File: config.mk
export PLATFORM = ihp-sg13g2
export DESIGN_NAME = dvsd_pd_decoder
export DESIGN_NICKNAME = d
export VERILOG_FILES = /design/src/rtl/dvsd_pd_pkg.sv /design/src/rtl/dvsd_pd_fifo.sv /design/src/rtl/dvsd_pd_decoder.sv
export SDC_FILE = /design/constraint.sdc
export NUM_CORES = 1
export LEC_CHECK = 0
export BUFFER_PORTS_ARGS = -buffer_cell sg13g2_buf_2
export CORE_MARGIN = 22
export CORE_UTILIZATION = 45
export CTS_BUF_LIST = sg13g2_buf_8
export DETAILED_ROUTE_END_ITERATION = 6
export PLACE_DENSITY = 0.72
export SLEW_MARGIN = 30
export SYNTH_ARGS = -nofsm -noshare
export SYNTH_HDL_FRONTEND = slang
export SYNTH_HIERARCHICAL = 1
export SYNTH_SLANG_ARGS = --single-unit
File: constraint.sdc
create_clock -name wb_clk_i -period 1.7 [get_ports wb_clk_i]
set_input_delay 0.085 -clock wb_clk_i [delete_from_list [all_inputs] [get_ports wb_clk_i]]
set_output_delay 0.085 -clock wb_clk_i [all_outputs]
set_load 0.05 [all_outputs]
File: src/rtl/dvsd_pd_pkg.sv
// dvsd_pd_pkg: shared definitions for the dvsd priority-decoder receive path.
//   PD_CODE_W / PD_OUT_W   encoded-index width and one-hot width (OUT = 1 << CODE)
//   PD_FIFO_DEPTH          default code buffer depth
//   PD_CNT_W               default delivered-word counter width
//   code_t                 encoded index type
//   onehot()               expands a code into its one-hot word
package dvsd_pd_pkg;

    localparam int PD_CODE_W     = 3;
    localparam int PD_OUT_W      = 1 << PD_CODE_W;
    localparam int PD_FIFO_DEPTH = 2;
    localparam int PD_CNT_W      = 8;

    typedef logic [PD_CODE_W-1:0] code_t;

    function automatic logic [PD_OUT_W-1:0] onehot(input code_t code);
        logic [PD_OUT_W-1:0] word;
        word       = '0;
        word[code] = 1'b1;
        return word;
    endfunction

endpackage

File: src/rtl/dvsd_pd_fifo.sv
// dvsd_pd_fifo: small synchronous FIFO for encoded indices.
//   clk, rst_n       clock, async active-low reset (empties the buffer)
//   push, wr_data    write request and data (ignored when full without a pop)
//   pop, rd_data     read request and head-of-queue data (combinational)
//   full, empty      occupancy status
// Pointers carry one extra wrap bit so full and empty are told apart without a counter.
module dvsd_pd_fifo #(
    parameter int DEPTH = 2,
    parameter int W     = 3
) (
    input  logic         clk,
    input  logic         rst_n,
    input  logic         push,
    input  logic [W-1:0] wr_data,
    input  logic         pop,
    output logic [W-1:0] rd_data,
    output logic         full,
    output logic         empty
);

    localparam int AW = $clog2(DEPTH);

    logic [AW:0]  wr_ptr_r;
    logic [AW:0]  rd_ptr_r;
    logic [W-1:0] mem_r [DEPTH];
    logic         push_ok_s;
    logic         pop_ok_s;

    assign full  = (wr_ptr_r[AW] != rd_ptr_r[AW]) && (wr_ptr_r[AW-1:0] == rd_ptr_r[AW-1:0]);
    assign empty = (wr_ptr_r == rd_ptr_r);

    // A pop in the same cycle frees the head slot, so a push into a full buffer is legal then.
    assign pop_ok_s  = pop & ~empty;
    assign push_ok_s = push & (~full | pop_ok_s);

    assign rd_data = mem_r[rd_ptr_r[AW-1:0]];

    // Pointer and storage update.
    always_ff @(posedge clk or negedge rst_n) begin
        if (!rst_n) begin
            wr_ptr_r <= '0;
            rd_ptr_r <= '0;
            for (int i = 0; i < DEPTH; i++) begin
                mem_r[i] <= '0;
            end
        end else begin
            if (push_ok_s) begin
                mem_r[wr_ptr_r[AW-1:0]] <= wr_data;
                wr_ptr_r                <= wr_ptr_r + (AW+1)'(1);
            end
            if (pop_ok_s) begin
                rd_ptr_r <= rd_ptr_r + (AW+1)'(1);
            end
        end
    end

endmodule

File: src/rtl/dvsd_pd_decoder.sv
// dvsd_pd_decoder: receive side of the dvsd priority-encoder link.
//   wb_clk_i, wb_rst_n          clock, async active-low reset
//   code_i, gs_i, eno_i         encoder outputs; gs_i & ~eno_i is a push request
//   in_ready_o                  buffer can take a code this cycle
//   en_i                        decoder enable; low blocks new pops only
//   dec_o, dec_valid_o, dec_ready_i   registered one-hot output handshake
//   pend_o                      sticky OR of delivered words
//   clear_i                     clears pend_o, evt_cnt_o, drop_o, err_o
//   evt_cnt_o                   saturating delivered-word count
//   drop_o, err_o               sticky lost-code / illegal gs+eno flags
module dvsd_pd_decoder
    import dvsd_pd_pkg::*;
#(
    parameter int FIFO_DEPTH = PD_FIFO_DEPTH,
    parameter int CNT_W      = PD_CNT_W
) (
    input  logic                 wb_clk_i,
    input  logic                 wb_rst_n,
    input  logic [PD_CODE_W-1:0] code_i,
    input  logic                 gs_i,
    input  logic                 eno_i,
    output logic                 in_ready_o,
    input  logic                 en_i,
    output logic [PD_OUT_W-1:0]  dec_o,
    output logic                 dec_valid_o,
    input  logic                 dec_ready_i,
    output logic [PD_OUT_W-1:0]  pend_o,
    input  logic                 clear_i,
    output logic [CNT_W-1:0]     evt_cnt_o,
    output logic                 drop_o,
    output logic                 err_o
);

    logic                ready_en_r;
    logic [PD_OUT_W-1:0] dec_r;
    logic                dec_valid_r;
    logic [PD_OUT_W-1:0] pend_r;
    logic [CNT_W-1:0]    evt_cnt_r;
    logic                drop_r;
    logic                err_r;

    logic                full_s;
    logic                empty_s;
    code_t               rd_code_s;
    logic                pop_s;
    logic                push_s;
    logic                in_ready_s;
    logic                deliver_s;
    logic [PD_OUT_W-1:0] pend_nxt_s;
    logic [CNT_W-1:0]    cnt_nxt_s;
    logic                drop_nxt_s;
    logic                err_nxt_s;

    // Output register may be refilled when it is empty or being drained this cycle.
    assign pop_s      = en_i & ~empty_s & (~dec_valid_r | dec_ready_i);
    // ready_en_r holds in_ready_o low during reset and for the first cycle after release.
    assign in_ready_s = ready_en_r & (~full_s | pop_s);
    assign push_s     = gs_i & ~eno_i & in_ready_s;
    assign deliver_s  = dec_valid_r & dec_ready_i;

    dvsd_pd_fifo #(
        .DEPTH (FIFO_DEPTH),
        .W     (PD_CODE_W)
    ) u_fifo (
        .clk     (wb_clk_i),
        .rst_n   (wb_rst_n),
        .push    (push_s),
        .wr_data (code_i),
        .pop     (pop_s),
        .rd_data (rd_code_s),
        .full    (full_s),
        .empty   (empty_s)
    );

    // Next-state for the sticky status: clear first, then same-cycle events are recorded on top.
    always_comb begin
        pend_nxt_s = clear_i ? '0 : pend_r;
        cnt_nxt_s  = clear_i ? '0 : evt_cnt_r;
        drop_nxt_s = (clear_i ? 1'b0 : drop_r) | (gs_i & ~in_ready_s);
        err_nxt_s  = (clear_i ? 1'b0 : err_r)  | (gs_i & eno_i);
        if (deliver_s) begin
            pend_nxt_s = pend_nxt_s | dec_r;
            if (cnt_nxt_s != {CNT_W{1'b1}}) begin
                cnt_nxt_s = cnt_nxt_s + CNT_W'(1);
            end else begin
                cnt_nxt_s = cnt_nxt_s;
            end
        end else begin
            pend_nxt_s = pend_nxt_s;
        end
    end

    // Output register, status registers and post-reset ready enable.
    always_ff @(posedge wb_clk_i or negedge wb_rst_n) begin
        if (!wb_rst_n) begin
            ready_en_r  <= 1'b0;
            dec_r       <= '0;
            dec_valid_r <= 1'b0;
            pend_r      <= '0;
            evt_cnt_r   <= '0;
            drop_r      <= 1'b0;
            err_r       <= 1'b0;
        end else begin
            ready_en_r <= 1'b1;
            if (pop_s) begin
                dec_r       <= onehot(rd_code_s);
                dec_valid_r <= 1'b1;
            end else if (deliver_s) begin
                dec_r       <= '0;
                dec_valid_r <= 1'b0;
            end
            pend_r    <= pend_nxt_s;
            evt_cnt_r <= cnt_nxt_s;
            drop_r    <= drop_nxt_s;
            err_r     <= err_nxt_s;
        end
    end

    assign in_ready_o  = in_ready_s;
    assign dec_o       = dec_r;
    assign dec_valid_o = dec_valid_r;
    assign pend_o      = pend_r;
    assign evt_cnt_o   = evt_cnt_r;
    assign drop_o      = drop_r;
    assign err_o       = err_r;

endmodule

==> summary.txt, run 1 <==
STA
  – Tmin final: between 1.5 and 2 ns
  – Fin Setup TNS: 0 ns
  – Headroom to the max-slew limit: 0.897
  – Slew @ Worst Pin: 0.258 ns
  – Final Hold Viols: 0
  – Max-slew violations: 0
  – RSZ-0062 raised after global routing: no
  – Clock Skew: 0.00259 ns
  – Max-fanout violation count: 0
  – Fmax: 652 MHz
  – Final setup violation count: 0
  – Final worst path period share: 0.903

Global route
  – Total GRT Usage: 0.0489
  – First-pass GRT wire length: 8530 um
  – GR Overflow Total: 0
  – Antenna violations before repair: 0
  – Vias in the first global route: between 1000 and 1500
  – Pin count of the biggest net entering global routing: 9

Route
  – Vias/cell: 5.84
  – Number of DRC markers in iteration 0: 66
  – Antenna-violating nets left: 0
  – Drt first pass iters: 4
  – Vias: between 1000 and 1500
  – Avg WL per Cell: 23.5 um
  – Drt total wl: roughly 5500 um
  – Residual DRC count: 0

Critical path
  – Worst path required time: 1.75 ns
  – WP data arrival: approximately 1.6 ns
  – Crit end category: flop
  – CP Launch Type: flop
  – Crit path kind: flop to flop
  – Crit path max fanout: 7

Place
  – DP HPWL: 4320 um
  – Area of placed instances: 3600 um2
  – Port Buffers: 37
  – RePlAce Congestion: around 0.47

Clock tree
  – Post-CTS Repair Setup Buffers: 0
  – Clock Latency Late Sink: 0.17 ns
  – H-tree Lvls: 3
  – CTS tree: done
  – CTS root buf: buf_8
  – CTS Buf Count: 9
  – Hold-fix buffers, CTS: 0
  – Clock slew at reported path FFs: 0.03 ns
  – Clk buf depth: 2
  – Clock sinks: 38
  – Post-cts resize count: 0

Floorplan
  – Die Ht: 129 um
  – Tapcell Cnt: 0
  – Die area: about 17000 um2
  – Chip width: 129 um
  – Core ar.: 7030 um2
  – Std-Cell Rows: 22
  – Initial core utilization: 0.460
  – I/O pin count: 38

Cells and area
  – Finished Cell Area: 3820 um2
  – Area delta synth->final: 18.4%
  – # diodes: 0
  – Share of layout cells above drive strength 1: 0.215
  – Final nets: between 200 and 250

Yosys
  – Seq/Total Area, Yosys: 0.576
  – Top_reg_cell synth: dfrbpq_1
  – Mean post-synth cell area: 18.1 um2
  – Mapped Area: around 3200 um2
  – Netlist cell types: 27
  – #FFs+latches synth: 38
  – Synth warnings: 4
  – Cell count after synthesis: ~180
  – Syn nets: 188

Power
  – Overall Power: 3.23 mW
  – Power Density: 844 nW/um2
  – Static Leak: roughly 220 nW
  – Maximum VDD drop: 8530 uV

Flow run
  – Total of max-cap violations: 0

Run status
  – Status: finished clean

Worst hold path
  – Hold Path Class: input port to flop
==> cells in the mapped netlist, types with 2 or more instances <==
cell / number / area, um2
buf_1: 3 / 21.8
a21oi_2: 2 / 29.0
buf_4: 2 / 29.0
nand3b_1: 4 / 50.8
nand3_1: 15 / 136
nand2b_1: 7 / 63.5
nor2b_1: 5 / 45.4
a21oi_1: 5 / 45.4
nand4_1: 5 / 54.4
nor4_1: 3 / 32.7
a21o_1: 4 / 50.8
and2_1: 4 / 36.3
nand2_1: 7 / 50.8
nor3_1: 7 / 63.5
xor2_1: 2 / 29.0
inv_1: 22 / 120
nor2_1: 7 / 50.8
dfrbpq_1: 38 / 1860
mux2_1: 11 / 200
o21ai_1: 10 / 90.7
a22oi_1: 9 / 97.6
==> kinds of logic (layout without fill, tap and decap cells) <==
kind of cell	Yosys count	after routing	share of synthesized area
multiplexers	12	12	0.0680
buffers and inverters	28	83	0.0556
AO/OA/AOI/OAI	30	30	0.0971
other	1	1	0.00225
AND/OR/NAND/NOR	66	66	0.187
XOR/XNOR	3	3	0.0135
flip-flops	38	38	0.576
==> path summary, 6_finish.rpt <==
kind,cells after the start,to,start,slack [ns]
worst max-delay path,8,u_fifo/mem_r[1],u_fifo/wr_ptr_r[0],0.17
worst min-delay path,2,evt_cnt_o[4],clear_i,0.08
worst max register to register,8,u_fifo/mem_r[1],u_fifo/wr_ptr_r[0],0.17
worst min register to register,2,dec_o[6],dec_o[6],0.30
max in group asynchronous,3,pend_o[0],wb_rst_n,1.06
min in group asynchronous,1,u_fifo/mem_r[2],wb_rst_n,0.16
==> registers in the layout (all words and copies together), names as in the netlist <==
register / count
u_fifo/wr_ptr_r: 2
dec_o: 8
u_fifo/rd_ptr_r: 2
u_fifo/mem_r: 6
err_o: 1
evt_cnt_o: 8
ready_en_r: 1
dec_valid_o: 1
drop_o: 1
pend_o: 8
==> per-layer routing <==
metal	vias up	track usage	routed length (um)
Metal2	587	0.127	3010
Metal4	0	0	135
Metal1	751	-	-
Metal5	-	0	0
Metal3	22	0.0752	2320
==> where the power goes <==
part           switching (mW)  internal (mW)  total (mW)
logic                   0.584          0.347       0.930
clock network           0.228          0.391       0.620
registers               0.122           1.56        1.68
==> stage by stage <==
| stage | hold WS (ns) | instances | util | setup WS [ns] |
|---|---|---|---|---|
| CTS | 0.0712 | 233 | 0.544 | 0.169 |
| global placement | 0.249 | 222 | 0.512 | 0.237 |
| detailed placement | 0.252 | 222 | 0.512 | 0.171 |
| floorplan | 0.141 | 178 | - | 0.113 |
| finish | 0.0771 | 233 | 0.544 | 0.166 |
| global route | 0.0829 | 233 | 0.544 | 0.0351 |
==> worst max-delay path, cell delays in order (launching register included) <==
cell and delay, ns:
dfrbpq_1 0.24, xor2_1 0.15, nor2_1 0.06, nand3b_1 0.12, a21o_1 0.15, nor3_1 0.22, nand2_1 0.16, a21oi_2 0.13
mux2_1 0.18
==> cell usage in the layout, fill, tap and decap left out, drive strengths merged <==
cell type  netlist  routed
a21o             4       4
a21oi            7       7
a22oi            9       9
and2             4       4
buf              6      59
dfrbpq          38      38
inv             22      24
mux2            12      12
nand2            7       7
nand2b           7       7
nand3           15      15
nand3b           4       4
nand4            5       5
nor2             7       7
nor2b            5       5
nor3             7       7
nor4             3       3
o21ai           10      10
or2              2       2
tiehi            1       1
xnor2            1       1
xor2             2       2
==> final cells by class <==
class                   instances  area, um2
repair buffers                 50        430
clock inverters                 2       10.9
clock buffers                   9        212
tie cells                       1       7.26
inverters                      22        120
fillers                       392       3200
flip-flops and latches         38       1860
multi-input cells             111       1180
(Power assumes the default switching activity.)
==> run 2: changes to the inputs <==
--- a/config.mk
+++ b/config.mk
@@ -6,13 +6,13 @@
 export NUM_CORES = 1
 export LEC_CHECK = 0
 export BUFFER_PORTS_ARGS = -buffer_cell sg13g2_buf_2
+export CORE_ASPECT_RATIO = 1.2
 export CORE_MARGIN = 22
 export CORE_UTILIZATION = 45
 export CTS_BUF_LIST = sg13g2_buf_8
 export DETAILED_ROUTE_END_ITERATION = 6
-export PLACE_DENSITY = 0.72
+export PLACE_DENSITY = 0.69
 export SLEW_MARGIN = 30
 export SYNTH_ARGS = -nofsm -noshare
 export SYNTH_HDL_FRONTEND = slang
-export SYNTH_HIERARCHICAL = 1
 export SYNTH_SLANG_ARGS = --single-unit
==> summary.txt, run 2 <==
Floorplan
  – Std-Cell Rows: 24
  – Chip width: 121 um
  – Initial core utilization: 0.457
  – Die Ht: 136 um
  – Die area: roughly 16000 um2
  – Core ar.: 6920 um2
  – I/O pin count: 38
  – Tapcell Cnt: 0

STA
  – Fmax: 862 MHz
  – Final WS setup: 0.540 ns
  – Tmin final: 1.16 ns
  – Slew @ Worst Pin: 0.360 ns
  – RSZ-0062 raised after global routing: no
  – Headroom to the max-slew limit: 0.856
  – Max-fanout violation count: 0
  – Max-slew violations: 0
  – Final Hold Viols: 0
  – Final setup violation count: 0
  – Final worst path period share: 0.682
  – Fin Setup TNS: 0 ns
  – Clock Skew: about 0.0019 ns

Route
  – Drt first pass iters: 4
  – Vias/cell: 5.61
  – Antenna-violating nets left: 0
  – DR WL Metal3: about 2200 um
  – Drt total wl: roughly 5400 um
  – Metal4 WL: about 40 um
  – Number of DRC markers in iteration 0: 36
  – Residual DRC count: 0
  – Vias: 1267
  – Avg WL per Cell: 23.9 um
  – WL Metal2: 3180 um

Clock tree
  – Clk buf depth: 2
  – Clock sinks: 38
  – Post-cts resize count: 0
  – Post-CTS Repair Setup Buffers: 0
  – CTS root buf: buf_8
  – CTS tree: done
  – Clock slew at reported path FFs: 0.03 ns
  – H-tree Lvls: 3
  – Hold-fix buffers, CTS: 0
  – CTS Buf Count: 9
  – Clock Latency Late Sink: 0.17 ns

Yosys
  – Yosys top cell area share: 0.588
  – Top-count cell post-synth: dfrbpq_1
  – Mean post-synth cell area: 18.4 um2
  – Netlist cell types: 26
  – #FFs+latches synth: 38
  – Cell count after synthesis: 172
  – Leading post-synthesis cells by cell area: dfrbpq_1, inv_1, mux2_1
  – Seq/Total Area, Yosys: 0.588
  – Syn nets: 182
  – Mapped Area: around 3200 um2
  – Synth warnings: 1
  – Synth cell count leaders: dfrbpq_1, inv_1, nand2_1
  – Top_reg_cell synth: dfrbpq_1
  – Synth area leader: dfrbpq_1

Place
  – DP HPWL: 4200 um
  – Port Buffers: 37
  – Pre-CTS setup slack: ~0.57 ns
  – Inst Count DP: 215
  – RePlAce Congestion: 0.483

Global route
  – Pin count of the biggest net entering global routing: 9
  – Vias in the first global route: 1270
  – GR Overflow Total: 0
  – Metal2 GRT Util: 0.132
  – First-pass GRT wire length: 8330 um
  – Metal3 usage in global routing: 0.0720
  – Total GRT Usage: 0.0490
  – Antenna violations before repair: 0
  – Metal4 demand-to-capacity share in global routing: 0
  – GRT Max-Usage Layer: Metal2

Critical path
  – Critical Path Max Stage Delay: 0.32 ns
  – Most used cell, CP: nand4_1
  – Crit path kind: flop to flop
  – Crit end category: flop
  – Register-to-Register Setup Slack: 0.54 ns
  – WP data arrival: 1.20 ns
  – FF-to-FF path depth: 4
  – CP top delay family: simple AND/OR/NAND/NOR gates
  – Worst path required time: about 1.7 ns
  – Crit-path slowest cell: nand4_1
  – CP cell instances: nand4_1 -> nor2_1 -> nand4_1 -> o21ai_1
  – R2r endpoint: evt_cnt_o[1]
  – Worst r2r src: dec_valid_o
  – CP Launch Type: flop
  – Crit. path cell count: 4
  – Crit path max fanout: 6
  – Buf/Inv on CP: 0

Power
  – Static Leak: 218 nW
  – Overall Power: 3.25 mW
  – Maximum VDD drop: 5300 uV
  – Power Density: 866 nW/um2

Cells and area
  – Commonest non-fill, non-tap cell in the layout: dfrbpq_1
  – Most frequent cells in the layout: dfrbpq_1, buf_2, inv_1, nand2_1, buf_1
  – Non-filler instance count after layout: 226
  – # diodes: 0
  – Area delta synth->final: 18.5%
  – Final Core Density: 0.542
  – Share of layout cells above drive strength 1: 0.212
  – Final nets: 236

Run status
  – Status: finished clean

Flow run
  – Total of max-cap violations: 0

Worst hold path
  – Hold path depth: 2
  – Hold EP: evt_cnt_o[3]
  – Hold Path Class: input port to flop
  – Min-delay src: clear_i
[run 2: cell types whose count changed in the layout (fill, tap and decap cells not counted), sizes merged, moves of 3 or more]
cell,previous run,this run
a21o,4,9
inv,24,30
mux2,12,8
nand2,7,14
nand2b,7,4
nand3,15,2
nand3b,4,1
nor2,7,3
nor2b,5,2
xnor2,1,6
[run 2: layout make-up]
type                            instances  area, um2
Clock buffer                            9        212
Clock inverter                          2       10.9
Fill cell                             388       3170
Inverter                               28        152
Multi-Input combinational cell        100       1090
Sequential cell                        38       1860
Tie cell                                1       7.26
Timing Repair Buffer                   48        415
[run 2: kinds of logic after synthesis]
logic type / after synthesis / synth area share
AND/OR/NAND/NOR: 47 / 0.135
flip-flops: 38 / 0.588
AO/OA/AOI/OAI: 35 / 0.117
buffers and inverters: 33 / 0.0648
XOR/XNOR: 10 / 0.0459
multiplexers: 8 / 0.0459
other: 1 / 0.00229
[run 2: where the power goes]
part           internal, mW  switching (mW)  total, mW
Combinational         0.321           0.586      0.907
Sequential             1.59           0.127       1.72
Clock                 0.391           0.231      0.623
[run 2: through the flow]
stage | cell area, um2 | hold WS (ns)
finish | 3750 | 0.0600
floorplan | 3160 | 0.182
detailed placement | 3530 | 0.237
CTS | 3750 | 0.0516
global route | 3750 | 0.0639
global placement | 3530 | 0.235
[run 2: worst max path at each step]
stage / from / endpoint / slack (ns)
floorplan: dec_valid_o / drop_o / 0.47
global placement: dec_valid_o / evt_cnt_o[1] / 0.58
detailed placement: dec_valid_o / evt_cnt_o[4] / 0.57
CTS: dec_valid_o / evt_cnt_o[1] / 0.54
global route: dec_valid_o / evt_cnt_o[1] / 0.40
finish: dec_valid_o / evt_cnt_o[1] / 0.54
[run 2: routing by layer]
layer   share of wire  vias to the layer above
Metal5              0                        -
Metal4         0.0076                        0
Metal1              -                      713
Metal2           0.59                      546
Metal3           0.40                        8
[run 2: worst reg2reg max path, stage delays in order, from the launching register on]
cell	delay (ns)
dfrbpq_1	0.23
nand4_1	0.23
nor2_1	0.14
nand4_1	0.32
o21ai_1	0.10
==> run 3: changes to the inputs <==
==> constraint.sdc (replaced) <==
create_clock -name wb_clk_i -period 1.1 [get_ports wb_clk_i]
set_input_delay 0.055 -clock wb_clk_i [delete_from_list [all_inputs] [get_ports wb_clk_i]]
set_output_delay 0.055 -clock wb_clk_i [all_outputs]
set_load 0.05 [all_outputs]
==> summary.txt, run 3 (synthesis gave the netlist of run 2 again) <==
Place
  – Inst Count DP: about 220
  – DP HPWL: 4130 um
  – Port Buffers: 37
  – RePlAce Congestion: 0.480

Critical path
  – Crit path kind: flop to flop
  – CP top delay family: simple AND/OR/NAND/NOR gates
  – Worst path required time: 1.15 ns
  – Buf/Inv on CP: 1
  – CP cell instances: nand4_1 -> buf_1 -> nor4_2 -> and4_1 -> nor3_1
  – WP data arrival: 1.12 ns
  – Crit-path slowest cell: nor4_2
  – Crit end category: flop
  – Crit path max fanout: 4
  – Crit path from: evt_cnt_o[1]
  – CP Launch Type: flop
  – Worst r2r src: evt_cnt_o[1]
  – Critical Path Max Stage Delay: roughly 0.22 ns

STA
  – Headroom to the max-slew limit: 0.912
  – Final worst path period share: 0.973
  – Clock Skew: 0.00378 ns
  – Final setup violation count: 0
  – Final Hold Viols: 0
  – Slew @ Worst Pin: approximately 0.22 ns
  – Fin Setup TNS: 0 ns
  – Fmax: just over 900 MHz
  – Max-slew violations: 0
  – Tmin final: between 1 and 1.5 ns
  – RSZ-0062 raised after global routing: yes
  – Max-fanout violation count: 0

Route
  – WL Metal2: 3230 um
  – Antenna-violating nets left: 0
  – Residual DRC count: 0
  – Avg WL per Cell: 22.4 um
  – Number of DRC markers in iteration 0: 69
  – Vias/cell: 5.44
  – Drt total wl: approximately 5500 um
  – Vias: between 1000 and 1500
  – DR WL Metal3: 2250 um
  – Drt first pass iters: 4
  – Metal4 WL: 39 um

Worst hold path
  – Hold Path Class: input port to flop
  – Min-delay src: clear_i

Clock tree
  – Hold-fix buffers, CTS: 0
  – H-tree Lvls: 3
  – Clk buf depth: 2
  – Clock sinks: 38
  – CTS root buf: buf_8
  – Clock Latency Late Sink: 0.17 ns
  – CTS tree: done
  – CTS Buf Count: 9
  – Clock slew at reported path FFs: 0.03 ns

Global route
  – Antenna violations before repair: 0
  – Pin count of the biggest net entering global routing: 9
  – GR Overflow Total: 0
  – Total GRT Usage: 0.0492
  – First-pass GRT wire length: 8400 um
  – Vias in the first global route: 1387

Cells and area
  – Footprint of the multi-input gates: 1110 um2
  – Final nets: 251
  – # diodes: 0
  – Area delta synth->final: 23.7%
  – Share of layout cells above drive strength 1: 0.232
  – Register area: between 1500 and 2000 um2
  – Layout fillers: 370
  – Most frequent cells in the layout: buf_2, inv_1, dfrbpq_1, buf_1, nand2_1
  – Commonest non-fill, non-tap cell in the layout: buf_2
  – Non-filler instance count after layout: 246

Floorplan
  – Initial core utilization: 0.457
  – Die Ht: 136 um
  – I/O pin count: 38
  – Die area: 16400 um2
  – Tapcell Cnt: 0
  – Std-Cell Rows: 24
  – Chip width: 121 um
  – Core ar.: roughly 6900 um2

Power
  – Switching Share: 0.293
  – Int Pwr: 3.65 mW
  – Clk pwr share: 0.191
  – Overall Power: 5.17 mW
  – Maximum VDD drop: 12400 uV
  – Logic pwr share: 0.295
  – Psw: 1.51 mW
  – Static Leak: 212 nW
  – Sequential share of power: 0.514
  – Power Density: around 1300 nW/um2

Run status
  – Status: finished clean

Flow run
  – Total of max-cap violations: 0
## run 3: layout make-up
type / count / share of cell area
clock buffer: 9 / 0.0542
sequential: 38 / 0.477
multi-input combinational: 100 / 0.283
clock inverter: 7 / 0.00974
tie: 1 / 0.00185
timing repair buffer: 63 / 0.135
inverter: 28 / 0.0389
## run 3: worst paths after layout
path	endpoint	slack (ns)	cells after the start
hold reg to reg	u_fifo.wr_ptr_r[1]	0.29	1
min in group asynchronous	pend_o[1]	0.13	1
max in group asynchronous	pend_o[6]	0.68	2
hold / removal	evt_cnt_o[6]	0.06	2
setup reg to reg	evt_cnt_o[6]	0.03	5
setup / recovery	evt_cnt_o[6]	0.03	5
## run 3: what timing repair did
item                       CTS  global route
resized for setup            0             2
setup endpoints to repair    0             8
setup buffers                0             8
## run 3: power by group through the flow
stage          Combinational [mW]  Clock (mW)  Sequential [mW]
2_1_floorplan               0.700           0             3.02
3_3_place_gp                 1.46           0             2.67
3_5_place_dp                 1.47           0             2.68
4_1_cts                      1.48        1.01             2.67
5_1_grt                      1.65        1.07             2.69
6_report                     1.52       0.989             2.65
## run 3: routing by layer
layer	up-vias	share of wire	GRT usage
Metal5	-	0	0
Metal4	0	0.0071	0
Metal3	12	0.41	0.0714
Metal2	581	0.59	0.134
Metal1	745	-	-
## run 3: stage by stage
stage / utilization / cell area (um2) / setup WS, ns / hold WS (ns)
3_5_place_dp: 0.519 / 3590 / 0.0586 / 0.227
5_1_grt: 0.565 / 3910 / -0.0722 / 0.0526
3_3_place_gp: 0.519 / 3590 / 0.0689 / 0.224
4_1_cts: 0.555 / 3840 / 0.0375 / 0.0478
6_report: 0.565 / 3910 / 0.0292 / 0.0564
2_1_floorplan: - / 3180 / 0.0479 / 0.152
